### config.mk
export PLATFORM = ihp-sg13g2
export DESIGN_NAME = fetch_align
export DESIGN_NICKNAME = d
export VERILOG_FILES = /design/src/rtl/fetch_align.sv
export SDC_FILE = /design/constraint.sdc
export NUM_CORES = 1
export LEC_CHECK = 0
export ABC_CLOCK_PERIOD_IN_PS = 2200
export BUFFER_PORTS_ARGS = -buffer_cell sg13g2_buf_2
export CAP_MARGIN = 30
export CORE_MARGIN = 30
export CORE_UTILIZATION = 47
export CTS_CLUSTER_DIAMETER = 60
export DETAILED_ROUTE_END_ITERATION = 8
export PLACE_DENSITY_LB_ADDON = 0.2
export REMOVE_ABC_BUFFERS = 1
export SETUP_SLACK_MARGIN = 0.15
export SYNTH_ARGS = -nofsm -noshare
export SYNTH_HDL_FRONTEND = slang
export SYNTH_SLANG_ARGS = --single-unit
### constraint.sdc
create_clock -name clk -period 2.2 [get_ports clk]
set_input_delay 0.11 -clock clk [delete_from_list [all_inputs] [get_ports clk]]
set_output_delay 0.11 -clock clk [all_outputs]
set_load 0.02 [all_outputs]
### src/rtl/fetch_align.sv
// Fetch alignment stage: owns the fetch PC, classifies 16/32-bit words and feeds a one-entry slot to decode.
// Compressed-instruction support is compiled in when FETCH_RVC_EN is defined.
module fetch_align #(
  parameter int unsigned     XLEN     = 32,
  parameter logic [XLEN-1:0] RESET_PC = 32'h8000_0000
) (
  input  logic            clk,
  input  logic            rst,
  input  logic [31:0]     pf_instr_i,
  input  logic            pf_ack_i,
  output logic            pf_req_o,
  output logic [XLEN-1:0] pf_pc_o,
  output logic            pf_is_comp_o,
  output logic            pf_clear_o,
  input  logic            redirect_i,
  input  logic [XLEN-1:0] redirect_pc_i,
  output logic            if2id_valid_o,
  input  logic            if2id_ready_i,
  output logic [31:0]     if2id_instr_o,
  output logic [XLEN-1:0] if2id_pc_o,
  output logic            if2id_is_comp_o,
  output logic            if2id_misalign_o
);

  localparam logic [31:0] NOP = 32'h0000_0013;

  typedef enum logic [1:0] {S_RESET, S_FILL, S_RUN, S_FLUSH} state_t;

  state_t          state, state_next;
  logic [XLEN-1:0] pc, pc_next;
  logic [XLEN-1:0] slot_pc, slot_pc_next;
  logic [31:0]     slot_instr, slot_instr_next;
  logic            slot_valid, slot_valid_next;
  logic            slot_comp, slot_comp_next;
  logic            slot_mis, slot_mis_next;
  logic            halt, halt_next;
  logic            mis_pend, mis_pend_next;
  logic            comp, mis_target;
  logic            redir, free, capture, emit;

`ifdef FETCH_RVC_EN
  assign comp       = pf_instr_i[1:0] != 2'b11;
  assign mis_target = 1'b0;
`else
  assign comp       = 1'b0;
  assign mis_target = redirect_pc_i[1];
`endif

  assign redir = redirect_i && (state != S_RESET);
  assign free  = !slot_valid || if2id_ready_i;

  always_comb begin
    state_next      = state;
    pc_next         = pc;
    slot_valid_next = slot_valid;
    slot_instr_next = slot_instr;
    slot_pc_next    = slot_pc;
    slot_comp_next  = slot_comp;
    slot_mis_next   = slot_mis;
    halt_next       = halt;
    mis_pend_next   = mis_pend;
    pf_req_o        = 1'b0;
    pf_clear_o      = 1'b0;
    capture         = 1'b0;
    emit            = 1'b0;

    case (state)
      S_RESET: begin
        pf_clear_o = 1'b1;
        state_next = S_FILL;
      end
      S_FILL: begin
        pf_req_o = 1'b1;
        capture  = pf_ack_i && free;
        if (capture) state_next = S_RUN;
      end
      S_RUN: begin
        // A misaligned target parks here: one exception slot, then no further requests.
        pf_req_o = !halt;
        capture  = !halt && pf_ack_i && free;
        emit     = halt && mis_pend && free;
      end
      S_FLUSH: begin
        pf_clear_o = 1'b1;
        state_next = halt ? S_RUN : S_FILL;
      end
      default: state_next = S_RESET;
    endcase

    if (redir) begin
      pc_next         = mis_target ? redirect_pc_i : {redirect_pc_i[XLEN-1:1], 1'b0};
      slot_valid_next = 1'b0;
      halt_next       = mis_target;
      mis_pend_next   = mis_target;
      state_next      = S_FLUSH;
    end else if (capture) begin
      slot_valid_next = 1'b1;
      slot_instr_next = comp ? {16'h0000, pf_instr_i[15:0]} : pf_instr_i;
      slot_pc_next    = pc;
      slot_comp_next  = comp;
      slot_mis_next   = 1'b0;
      pc_next         = pc + (comp ? XLEN'(2) : XLEN'(4));
    end else if (emit) begin
      slot_valid_next = 1'b1;
      slot_instr_next = NOP;
      slot_pc_next    = pc;
      slot_comp_next  = 1'b0;
      slot_mis_next   = 1'b1;
      mis_pend_next   = 1'b0;
    end else if (if2id_ready_i) begin
      slot_valid_next = 1'b0;
    end
  end

  always_ff @(posedge clk or posedge rst) begin
    if (rst) begin
      state      <= S_RESET;
      pc         <= RESET_PC;
      slot_valid <= 1'b0;
      slot_instr <= NOP;
      slot_pc    <= RESET_PC;
      slot_comp  <= 1'b0;
      slot_mis   <= 1'b0;
      halt       <= 1'b0;
      mis_pend   <= 1'b0;
    end else begin
      state      <= state_next;
      pc         <= pc_next;
      slot_valid <= slot_valid_next;
      slot_instr <= slot_instr_next;
      slot_pc    <= slot_pc_next;
      slot_comp  <= slot_comp_next;
      slot_mis   <= slot_mis_next;
      halt       <= halt_next;
      mis_pend   <= mis_pend_next;
    end
  end

  assign pf_pc_o          = pc;
  assign pf_is_comp_o     = pf_ack_i && comp;
  assign if2id_valid_o    = slot_valid;
  assign if2id_instr_o    = slot_instr;
  assign if2id_pc_o       = slot_pc;
  assign if2id_is_comp_o  = slot_comp;
  assign if2id_misalign_o = slot_mis;

endmodule
==> results of run 1 <==
## path summary, 6_finish.rpt
path / from / endpoint
max reg2reg: state[1]$_DFFE_PP0P_ / pf_pc_o[29]$_DFFE_PP0P_
min reg2reg: if2id_instr_o[23]$_DFFE_PP0P_ / if2id_instr_o[23]$_DFFE_PP0P_
min in group asynchronous: rst / if2id_pc_o[2]$_DFFE_PP0P_
max: state[1]$_DFFE_PP0P_ / pf_pc_o[29]$_DFFE_PP0P_
max in group asynchronous: rst / pf_pc_o[0]$_DFFE_PP0P_
min: redirect_pc_i[31] / pf_pc_o[31]$_DFFE_PP1P_
## cells by family (layout without fill, tap and decap cells)
family,after synthesis,count (layout)
other,1,2
muxes,34,34
DFF,102,102
AOI/OAI and AO/OA,69,69
and+or+nand+nor,179,179
xor gates and xnor gates,18,18
buffers and inverters,84,358
## flip-flops by register name, summed over array words and instances (netlist names)
register	count
mis_pend	1
if2id_misalign_o	1
if2id_instr_o	32
if2id_valid_o	1
pf_pc_o	32
if2id_pc_o	32
state	2
halt	1
## cells in the final DEF (no fill, tap or decap), drive strengths merged, types with 16 or more instances in the layout
cell,netlist,layout
nand2,36,36
mux2,34,34
dfrbpq,102,102
o21ai,60,60
xor2,16,16
inv,43,53
buf,41,243
nand4,18,18
nand3,64,64
dlygate4sd3,0,62
## per-layer routing
layer	routed length (um)	part of all wire [%]	up-vias
Metal3	10200	45	86
Metal4	457	2.0	4
Metal1	-	-	2275
Metal5	21	0.092	-
Metal2	12100	53	2027
## power breakdown
group,internal (W),total [W],switching (W)
Clock,0.000562,0.00103,0.000467
Combinational,0.000817,0.00187,0.00105
Sequential,0.00342,0.00372,0.000299
## worst max-delay path, stage by stage, from the launching register on
cell and delay [ns]:
dfrbpq_1 0.25, nor2b_1 0.19, a21o_1 0.21, buf_1 0.19, nand4_1 0.28, buf_1 0.20
mux2_1 0.15, nand2b_1 0.07
## cells in the mapped netlist
cell type	n	area (um2)
nor2b_1	3	27.2
mux2_1	33	599
a21o_1	2	25.4
mux2_2	1	20.0
o21ai_1	60	544
nor4_1	2	21.8
and3_1	2	25.4
or4_1	6	87.1
xnor2_1	2	29.0
inv_1	43	234
nand3b_1	3	38.1
nor2_1	11	79.8
nor4_2	1	21.8
a22oi_1	3	32.5
nand3_1	64	581
and2_1	13	118
buf_2	5	45.4
and4_1	4	58.1
nand2_1	35	254
buf_8	2	47.2
nand2_2	1	10.9
nand4_1	18	196
or3_1	2	25.4
nand2b_1	5	45.4
buf_1	21	152
a21oi_1	3	27.2
buf_4	13	189
nor3_1	3	27.2
tielo	1	7.26
a221oi_1	1	14.5
or2_1	6	54.4
dfrbpq_1	102	5000
xor2_1	16	232
## final cells by class
type | count | area (um2)
tie | 2 | 14.5
inverter | 43 | 234
fill | 913 | 6770
multi-input combinational | 300 | 3200
timing repair buffer | 288 | 2960
sequential | 102 | 5000
clock buffer | 17 | 392
clock inverter | 10 | 54.4
## per-stage QoR
stage	utilization (%)	instances	instance area, um2	setup slack, ns
after floorplan	-	447	8440	-0.728
after global placement	55.8	673	10400	0.632
after detailed placement	55.8	673	10400	0.599
after CTS	63.6	762	11800	0.584
after global routing	63.6	762	11800	0.436
final	63.6	762	11800	0.549
==> out/metrics.yaml, run 1 <==
status: "finished, violations left"
failed_checks: "fanout limit"
synth_xor_area_share_pct: 2.95
cap_violations: 0
wl_per_cell_um: 30.0
cts_sinks: 102
ctsResizeCount: 0
nWellTaps: 0
rsz0062_at_grt: "no"
irDropWorstVdd_mv: 5.84
grt_util_metal4_pct: 0
synthToLayoutAreaGrowth_pct: 33.6
dr.pass1.iters: 4
r2r_setup_slack_ns: 0.55
wl_mm: 22.8
port_buffers: 168
path_class: "register to register"
powerDensity_mw_per_mm2: 559
fmax_ghz: 0.606
diodes: 0
vias_per_cell: 5.76
fp.coreArea_mm2: 0.0186
grt_usage_pct: 7.73
holdCritPathClass: "input port to register"
grt_max_degree: 17
avgSynthCellArea_um2: 18.2
slew_headroom_pct: 81.4
cts_setup_buffers: 0
clock_latency_ns: 0.33
synth_comb_area_leader: "simple AND/OR/NAND/NOR gates"
setup_viol_count_final: 0
grt_pass1_wl_mm: 33.7
critPathCaptureType: "register"
power_w: 0.00662
cts_buffers: 17
period_share_pct: 75.0
synthMuxAreaShare_pct: 6.98
drv_slew: 0
num_rows: 36
yosys.area_share.simple_pct: 18.8
busiest_layer: "Metal2"
gp_congestion: 0.596
overflow: 0
hold_buffers: 62
synth_seq_cells: 102
fin_crit_ns: 1.65
reg2reg_depth: 7
synthCells: 487
synth_compound_area_share_pct: 7.26
cts_root_buffer: "buf_4"
drc: 0
fin_skew_ns: 0.00523
antenna_found_initial: 0
worstPathRequired_ns: 2.41
initial_core_util_pct: 47.6
worst-path-max-fanout: 8
worst_pin_slew_ns: 0.467
clk_pin_slew_ns: 0.04
leakage_nw: 515
grt_pass1_vias: 4543
hold_slack_ns: 0.0357
ant_nets: 0
layout-drive-gt1-share_pct: 24.8
finalNetCount: 823
dieHeight_um: 197
dpl.hpwl_mm: 17.6
whs_path_depth: 3
grtUsagemetal2_pct: 19.2
drv_fanout: 1
grtUsagemetal3_pct: 12.4
cp.arrival_ns: 1.87
finalHoldViolCount: 0
synth-seq-area-share_pct: 56.4
design.die.area_mm2: 0.0389
fin_tns_setup_ns: 0
initialDrtViolationCount: 206
clk_path_buf_depth: 2
die_width_um: 197
synthesis.area_mm2: 0.00887
yosysWarnings: 1
htree_levels: 4
ios: 171
cts_tree: "done"
synth.distinct_cells: 33
worstSetupStartpointType: "register"
dr_total_vias: 4392
Note: power is estimated with default switching activity, not from simulation.
==> run 2, diff against run 1 <==
--- a/config.mk
+++ b/config.mk
@@ -5,11 +5,11 @@
 export SDC_FILE = /design/constraint.sdc
 export NUM_CORES = 1
 export LEC_CHECK = 0
-export ABC_CLOCK_PERIOD_IN_PS = 2200
+export ABC_CLOCK_PERIOD_IN_PS = 1700
 export BUFFER_PORTS_ARGS = -buffer_cell sg13g2_buf_2
 export CAP_MARGIN = 30
 export CORE_MARGIN = 30
-export CORE_UTILIZATION = 47
+export CORE_UTILIZATION = 48
 export CTS_CLUSTER_DIAMETER = 60
 export DETAILED_ROUTE_END_ITERATION = 8
 export PLACE_DENSITY_LB_ADDON = 0.2
==> constraint.sdc (replaced) <==
create_clock -name clk -period 1.7 [get_ports clk]
set_input_delay 0.085 -clock clk [delete_from_list [all_inputs] [get_ports clk]]
set_output_delay 0.085 -clock clk [all_outputs]
set_load 0.02 [all_outputs]
==> run 2 against run 1 <==
  * The run still ends with fanout limit unresolved
  * Core utilization is 3.3 points higher
  * Routed wire length grew 1.1%
  * Total power grew 30%
  * Final cell count grew 1.6%
  * Setup slack worse by 0.33 ns
  * Via count rose by 1.6%
  * Combinational power increased by 33%
  * Sequential power is 29% higher
  * Register-to-register slack got worse by 0.33 ns
  * Critical endpoint is now if2id_pc_o[13]$_DFFE_PP0P_
==> out/metrics.yaml, run 2 (same netlist as run 1, synthesis figures left out) <==
status: "finished, violations left"
failed_checks: "fanout limit"
holdCritPathClass: "input port to register"
grt_pass1_wl_mm: 34.5  # +2.3%
die_width_um: 196  # -0.73%
overflow: 0  # unchanged
worst-path-max-fanout: 7  # -1
grt_max_degree: 17  # unchanged
drv_slew: 0  # unchanged
layout-drive-gt1-share_pct: 26.4  # +1.6 points
place_worst_setup_slack_ns: 0.127  # -0.472 ns
setup.worst_path.start: "state[1]$_DFFE_PP0P_"
diodes: 0  # unchanged
rsz0062_at_grt: "no"
cts_buffers: 17  # unchanged
finalHoldViolCount: 0  # unchanged
crit_chain: "nor2b_1 > and4_1 > inv_1 > a21oi_2 > buf_2 > buf_2 > mux2_1"
final_common_cell: "buf_2"
power_w: 0.00861  # +30%
hold_slack_ns: 0.0462  # +0.0105 ns
num_rows: 35  # -2.8%
antenna_found_initial: 0  # unchanged
dr_total_vias: 4461  # +1.6%
critPathCaptureType: "register"
hold_start: "redirect_pc_i[25]"
port_buffers: 168  # unchanged
cts_root_buffer: "buf_4"
nWellTaps: 0  # unchanged
ant_nets: 0  # unchanged
ios: 171  # unchanged
wl_mm: 23.1  # +1.1%
design.die.area_mm2: 0.0384  # -1.5%
drv_fanout: 1  # unchanged
grt_usage_pct: 7.89  # +0.16 points
fin_crit_ns: 1.48  # -0.174 ns
powerDensity_mw_per_mm2: 718  # +29%
worst_pin_slew_ns: 0.254  # -0.213 ns
path_class: "register to register"
leakage_nw: 466  # -9.5%
path_common_cell: "buf_2"
clk_path_buf_depth: 2  # unchanged
cap_violations: 0  # unchanged
layout_common_cells: "178 x buf_2, 102 x dfrbpq_1, 64 x nand3_1"
postPlaceCellArea_mm2: 0.0105  # +0.68%
cp.arrival_ns: 1.70  # -0.17 ns
irDropWorstVdd_mv: 6.75  # +15%
critical-path-max-stage-delay_ns: 0.25  # -0.03 ns
drc: 0  # unchanged
dr.pass1.iters: 4  # unchanged
worstSetupStartpointType: "register"
clk_pin_slew_ns: 0.04  # about the same
initialDrtViolationCount: 218  # +5.8%
synthToLayoutAreaGrowth_pct: 35.2
wl_per_cell_um: 29.8  # -0.44%
setup_viol_count_final: 0  # unchanged
finalInstanceArea_mm2: 0.0120  # +1.2%
fp.coreArea_mm2: 0.0179  # -3.8%
vias_per_cell: 5.76  # about the same
finalNetCount: 835  # +1.5%
fin_skew_ns: 0.00501  # -0.000217 ns
dpl.hpwl_mm: 17.8  # +1.2%
worstPathRequired_ns: 1.92  # -0.49 ns
gp_congestion: 0.574  # -3.7%
dpl.cell_count: 680  # +1.0%
clock_latency_ns: 0.34  # about the same
critPathTopFamily: "simple AND/OR/NAND/NOR gates"
initial_core_util_pct: 49.5  # +1.9 points
dieHeight_um: 196  # -0.73%
worstReg2RegStart: "state[1]$_DFFE_PP0P_"
slew_headroom_pct: 89.9  # +8.5 points
n_fill_cell: 831  # -9.0%
critPathBufInv: 3  # +1
fmax_ghz: 0.677  # +12%
slowest_stage: "dfrbpq_1"
cts_sinks: 102  # unchanged
period_share_pct: 86.9  # +12 points
grt_pass1_vias: 4620  # +1.7%
htree_levels: 4  # unchanged
instances_no_fill: 774  # +1.6%
worst_slack_ns: 0.223  # -0.326 ns
cts_tree: "done"
[run 2: through the flow]
step                      util (%)  TNS (ns)
after global placement        58.4         0
after detailed placement      58.4         0
final                         67.0         0
after floorplan                  -   -110.34
after global routing          67.0         0
after CTS                     66.6         0
[run 2: cell type report]
class / instances / area, um2 / share of cell area (%)
multi-input cells: 300 / 3210 / 26.7
clock buffers: 17 / 392 / 3.27
inverters: 43 / 234 / 1.95
repair buffers: 300 / 3090 / 25.8
tie cells: 2 / 14.5 / 0.121
clock inverters: 10 / 54.4 / 0.454
flip-flops and latches: 102 / 5000 / 41.7
[run 2: what timing repair did]
action                                  4_1_cts  5_1_grt
gates resized for setup                       1        5
setup buffers                                 0        4
endpoints found under the setup margin       18       34
hold buffers                                 63        0
hold endpoints to repair                     65        0
pin swaps                                     0        1
[run 2: path summary, 6_finish.rpt]
check	endpoint	slack [ns]	cells past startpoint
max reg2reg	if2id_pc_o[13]$_DFFE_PP0P_	0.22	7
min	pf_pc_o[25]$_DFFE_PP0P_	0.05	4
min reg2reg	if2id_instr_o[24]$_DFFE_PP0P_	0.29	2
min in group asynchronous	if2id_instr_o[8]$_DFFE_PP0P_	0.11	2
max	if2id_pc_o[13]$_DFFE_PP0P_	0.22	7
max in group asynchronous	if2id_instr_o[0]$_DFFE_PP1P_	1.04	4
[run 2: routing by layer]
metal   share of wire, %  GRT usage (%)  wire, um  up-vias
Metal5             0.026              0         6        -
Metal4              0.75              0       174        2
Metal3                44           12.3     10000       57
Metal2                56           20.1     12900     2090
Metal1                 -              -         -     2312
[run 2: worst register-to-register path: stages, from the launching register on]
cell      delay [ns]
dfrbpq_1        0.25
nor2b_1         0.19
and4_1          0.24
inv_1           0.06
a21oi_2         0.10
buf_2           0.16
buf_2           0.17
mux2_1          0.19
[run 2: where the power goes]
group / switching, W / total, W / internal (W)
Clock: 0.000599 / 0.00133 / 0.000728
Sequential: 0.000371 / 0.00480 / 0.00443
Combinational: 0.00141 / 0.00249 / 0.00108
Total: 0.00238 / 0.00861 / 0.00623
==> run 3, diff against run 2 <==
--- a/config.mk
+++ b/config.mk
@@ -12,6 +12,7 @@
 export CORE_UTILIZATION = 48
 export CTS_CLUSTER_DIAMETER = 60
 export DETAILED_ROUTE_END_ITERATION = 8
+export MAX_ROUTING_LAYER = Metal4
 export PLACE_DENSITY_LB_ADDON = 0.2
 export REMOVE_ABC_BUFFERS = 1
 export SETUP_SLACK_MARGIN = 0.15
==> run 3 against run 2 <==
  * The run still ends with fanout limit unresolved
  * Maximum frequency decreased by 0.74%
  * First-iteration DRC count increased by 11%
  * Final cell count decreased by 0.13%
  * Core utilization about the same
  * Sequential power about the same
  * Clock power about the same
  * Combinational power about the same
  * Clock-buffer cell count unchanged
  * Critical path type unchanged
  * Critical endpoint unchanged
  * Largest power group unchanged
  * Highest routed layer is now Metal4
==> out/metrics.yaml, run 3 (same netlist as run 1, synthesis figures left out) <==
hold_slack_ns: 0.0435  # -0.00274 ns
worst-path-max-fanout: 7  # unchanged
worstPathRequired_ns: 1.92  # about the same
cap_violations: 0  # unchanged
crit_chain: "nor2b_1 > a21o_2 > nand2_1 > a21oi_2 > buf_2 > buf_2 > mux2_1"
slew_headroom_pct: 90.0  # +0.13 points
path_common_cell: "buf_2"
worstSetupStartpointType: "register"
failed_checks: "fanout limit"
fin_skew_ns: 0.00415  # -0.000865 ns
overflow: 0  # unchanged
grt_usage_pct: 10.9  # +3.1 points
fp.coreArea_mm2: 0.0179  # unchanged
cts_buffers: 17  # unchanged
layout-drive-gt1-share_pct: 26.4  # +0.034 points
layout_common_cells: "178 x buf_2, 102 x dfrbpq_1, 64 x nand3_1"
dieHeight_um: 196  # unchanged
combPwrFrac_pct: 28.9  # about the same
path_class: "register to register"
antenna_found_initial: 0  # unchanged
synthToLayoutAreaGrowth_pct: 35.2  # about the same
diodes: 0  # unchanged
setup_viol_count_final: 0  # unchanged
critPathCaptureType: "register"
dr_total_vias: 4447  # -0.31%
clk_pin_slew_ns: 0.04  # about the same
switching_power_w: 0.00237  # -0.13%
p_sw_share_pct: 27.6  # about the same
grt_pass1_vias: 4650  # +0.65%
irDropWorstVdd_mv: 6.75  # +0.13%
clk_path_buf_depth: 2  # unchanged
drv_fanout: 1  # unchanged
fin_tns_setup_ns: 0  # unchanged
nWellTaps: 0  # unchanged
num_rows: 35  # unchanged
worstReg2RegStart: "state[1]$_DFFE_PP0P_"
final_common_cell: "buf_2"
ant_nets: 0  # unchanged
postPlaceCellArea_mm2: 0.0105  # unchanged
fmax_ghz: 0.672  # -0.74%
setup.worst_path.start: "state[1]$_DFFE_PP0P_"
grt_max_degree: 17  # unchanged
wl_mm: 23.0  # -0.27%
fin_crit_ns: 1.49  # +0.0110 ns
leakage_nw: 467  # +0.15%
p_int_w: 0.00623  # about the same
port_buffers: 168  # unchanged
initialDrtViolationCount: 241  # +11%
drv_slew: 0  # unchanged
finalNetCount: 834  # -0.12%
period_share_pct: 87.5  # +0.65 points
holdCritPathClass: "input port to register"
powerDensity_mw_per_mm2: 718  # about the same
design.die.area_mm2: 0.0384  # unchanged
worst_pin_slew_ns: 0.251  # -0.00329 ns
critPathBufInv: 2  # -1
finalInstanceArea_mm2: 0.0120  # about the same
vias_per_cell: 5.75  # -0.18%
die_width_um: 196  # unchanged
hold_start: "redirect_pc_i[25]"
final_util_pct: 66.9  # about the same
n_fill_cell: 830  # -0.12%
cp.arrival_ns: 1.71  # about the same
grt_pass1_wl_mm: 34.6  # +0.42%
slowest_stage: "dfrbpq_1"
dr.pass1.iters: 4  # unchanged
cts_tree: "done"
initial_core_util_pct: 49.5  # unchanged
dpl.hpwl_mm: 17.8  # unchanged
gp_congestion: 0.719  # +25%
rsz0062_at_grt: "no"
critPathTopFamily: "buffers and inverters"
cts_root_buffer: "buf_4"
cts_sinks: 102  # unchanged
clock_latency_ns: 0.34  # about the same
finalHoldViolCount: 0  # unchanged
status: "finished, violations left"
drc: 0  # unchanged
htree_levels: 4  # unchanged
pwr-share-clk_pct: 15.4  # about the same
ios: 171  # unchanged
wl_per_cell_um: 29.8  # -0.14%
critical-path-max-stage-delay_ns: 0.25  # about the same
pwr-share-seq_pct: 55.7  # about the same
run 3: cell types whose count changed in the layout (fill, tap and decap cells not counted):
cell,delta
buf_1,-1
run 3: layout make-up:
type / instances / area [um2] / share of cell area [%]
Timing Repair Buffer: 299 / 3090 / 25.8
Tie cell: 2 / 14.5 / 0.121
Multi-Input combinational cell: 300 / 3210 / 26.8
Sequential cell: 102 / 5000 / 41.7
Clock buffer: 17 / 392 / 3.27
Clock inverter: 10 / 54.4 / 0.454
Inverter: 43 / 234 / 1.95
run 3: path summary, 6_finish.rpt:
kind	endpoint	slack (ns)	cells after the start
min in group asynchronous	if2id_instr_o[8]$_DFFE_PP0P_	0.12	2
min	pf_pc_o[25]$_DFFE_PP0P_	0.04	4
max reg2reg	if2id_pc_o[13]$_DFFE_PP0P_	0.21	7
max	if2id_pc_o[13]$_DFFE_PP0P_	0.21	7
min reg2reg	if2id_instr_o[24]$_DFFE_PP0P_	0.29	2
max in group asynchronous	if2id_instr_o[0]$_DFFE_PP1P_	1.03	4
run 3: metrics by stage:
stage | setup WS (ns) | total power [W] | cells
5_1_grt | 0.149 | 0.00901 | 773
2_1_floorplan | -1.23 | 0.00608 | 447
3_5_place_dp | 0.127 | 0.00723 | 680
4_1_cts | 0.184 | 0.00865 | 770
6_report | 0.212 | 0.00861 | 773
3_3_place_gp | 0.222 | 0.00716 | 680
run 3: power by group through the flow:
| stage | combinational (W) | clock [W] | sequential [W] |
|---|---|---|---|
| 2_1_floorplan | 0.000843 | 0 | 0.00524 |
| 3_3_place_gp | 0.00236 | 0 | 0.00481 |
| 3_5_place_dp | 0.00240 | 0 | 0.00483 |
| 4_1_cts | 0.00250 | 0.00136 | 0.00480 |
| 5_1_grt | 0.00270 | 0.00145 | 0.00487 |
| 6_report | 0.00249 | 0.00133 | 0.00479 |
run 3: what timing repair did:
action	in CTS	in global routing
hold endpoints to repair	65	0
hold buffers	63	0
resized for setup	1	5
endpoints found under the setup margin	18	34
setup buffers	0	3
pin swaps	0	1
run 3: layer usage:
layer,GRT usage (%),wire (um)
Metal2,20.2,12800
Metal3,12.3,10000
Metal4,0,209
Metal5,-,0
run 3: worst register-to-register path, stage delays in order (launching register included):
cell and delay [ns]:
dfrbpq_1 0.25, nor2b_1 0.19, a21o_2 0.19, nand2_1 0.11, a21oi_2 0.11, buf_2 0.16
buf_2 0.17, mux2_1 0.19
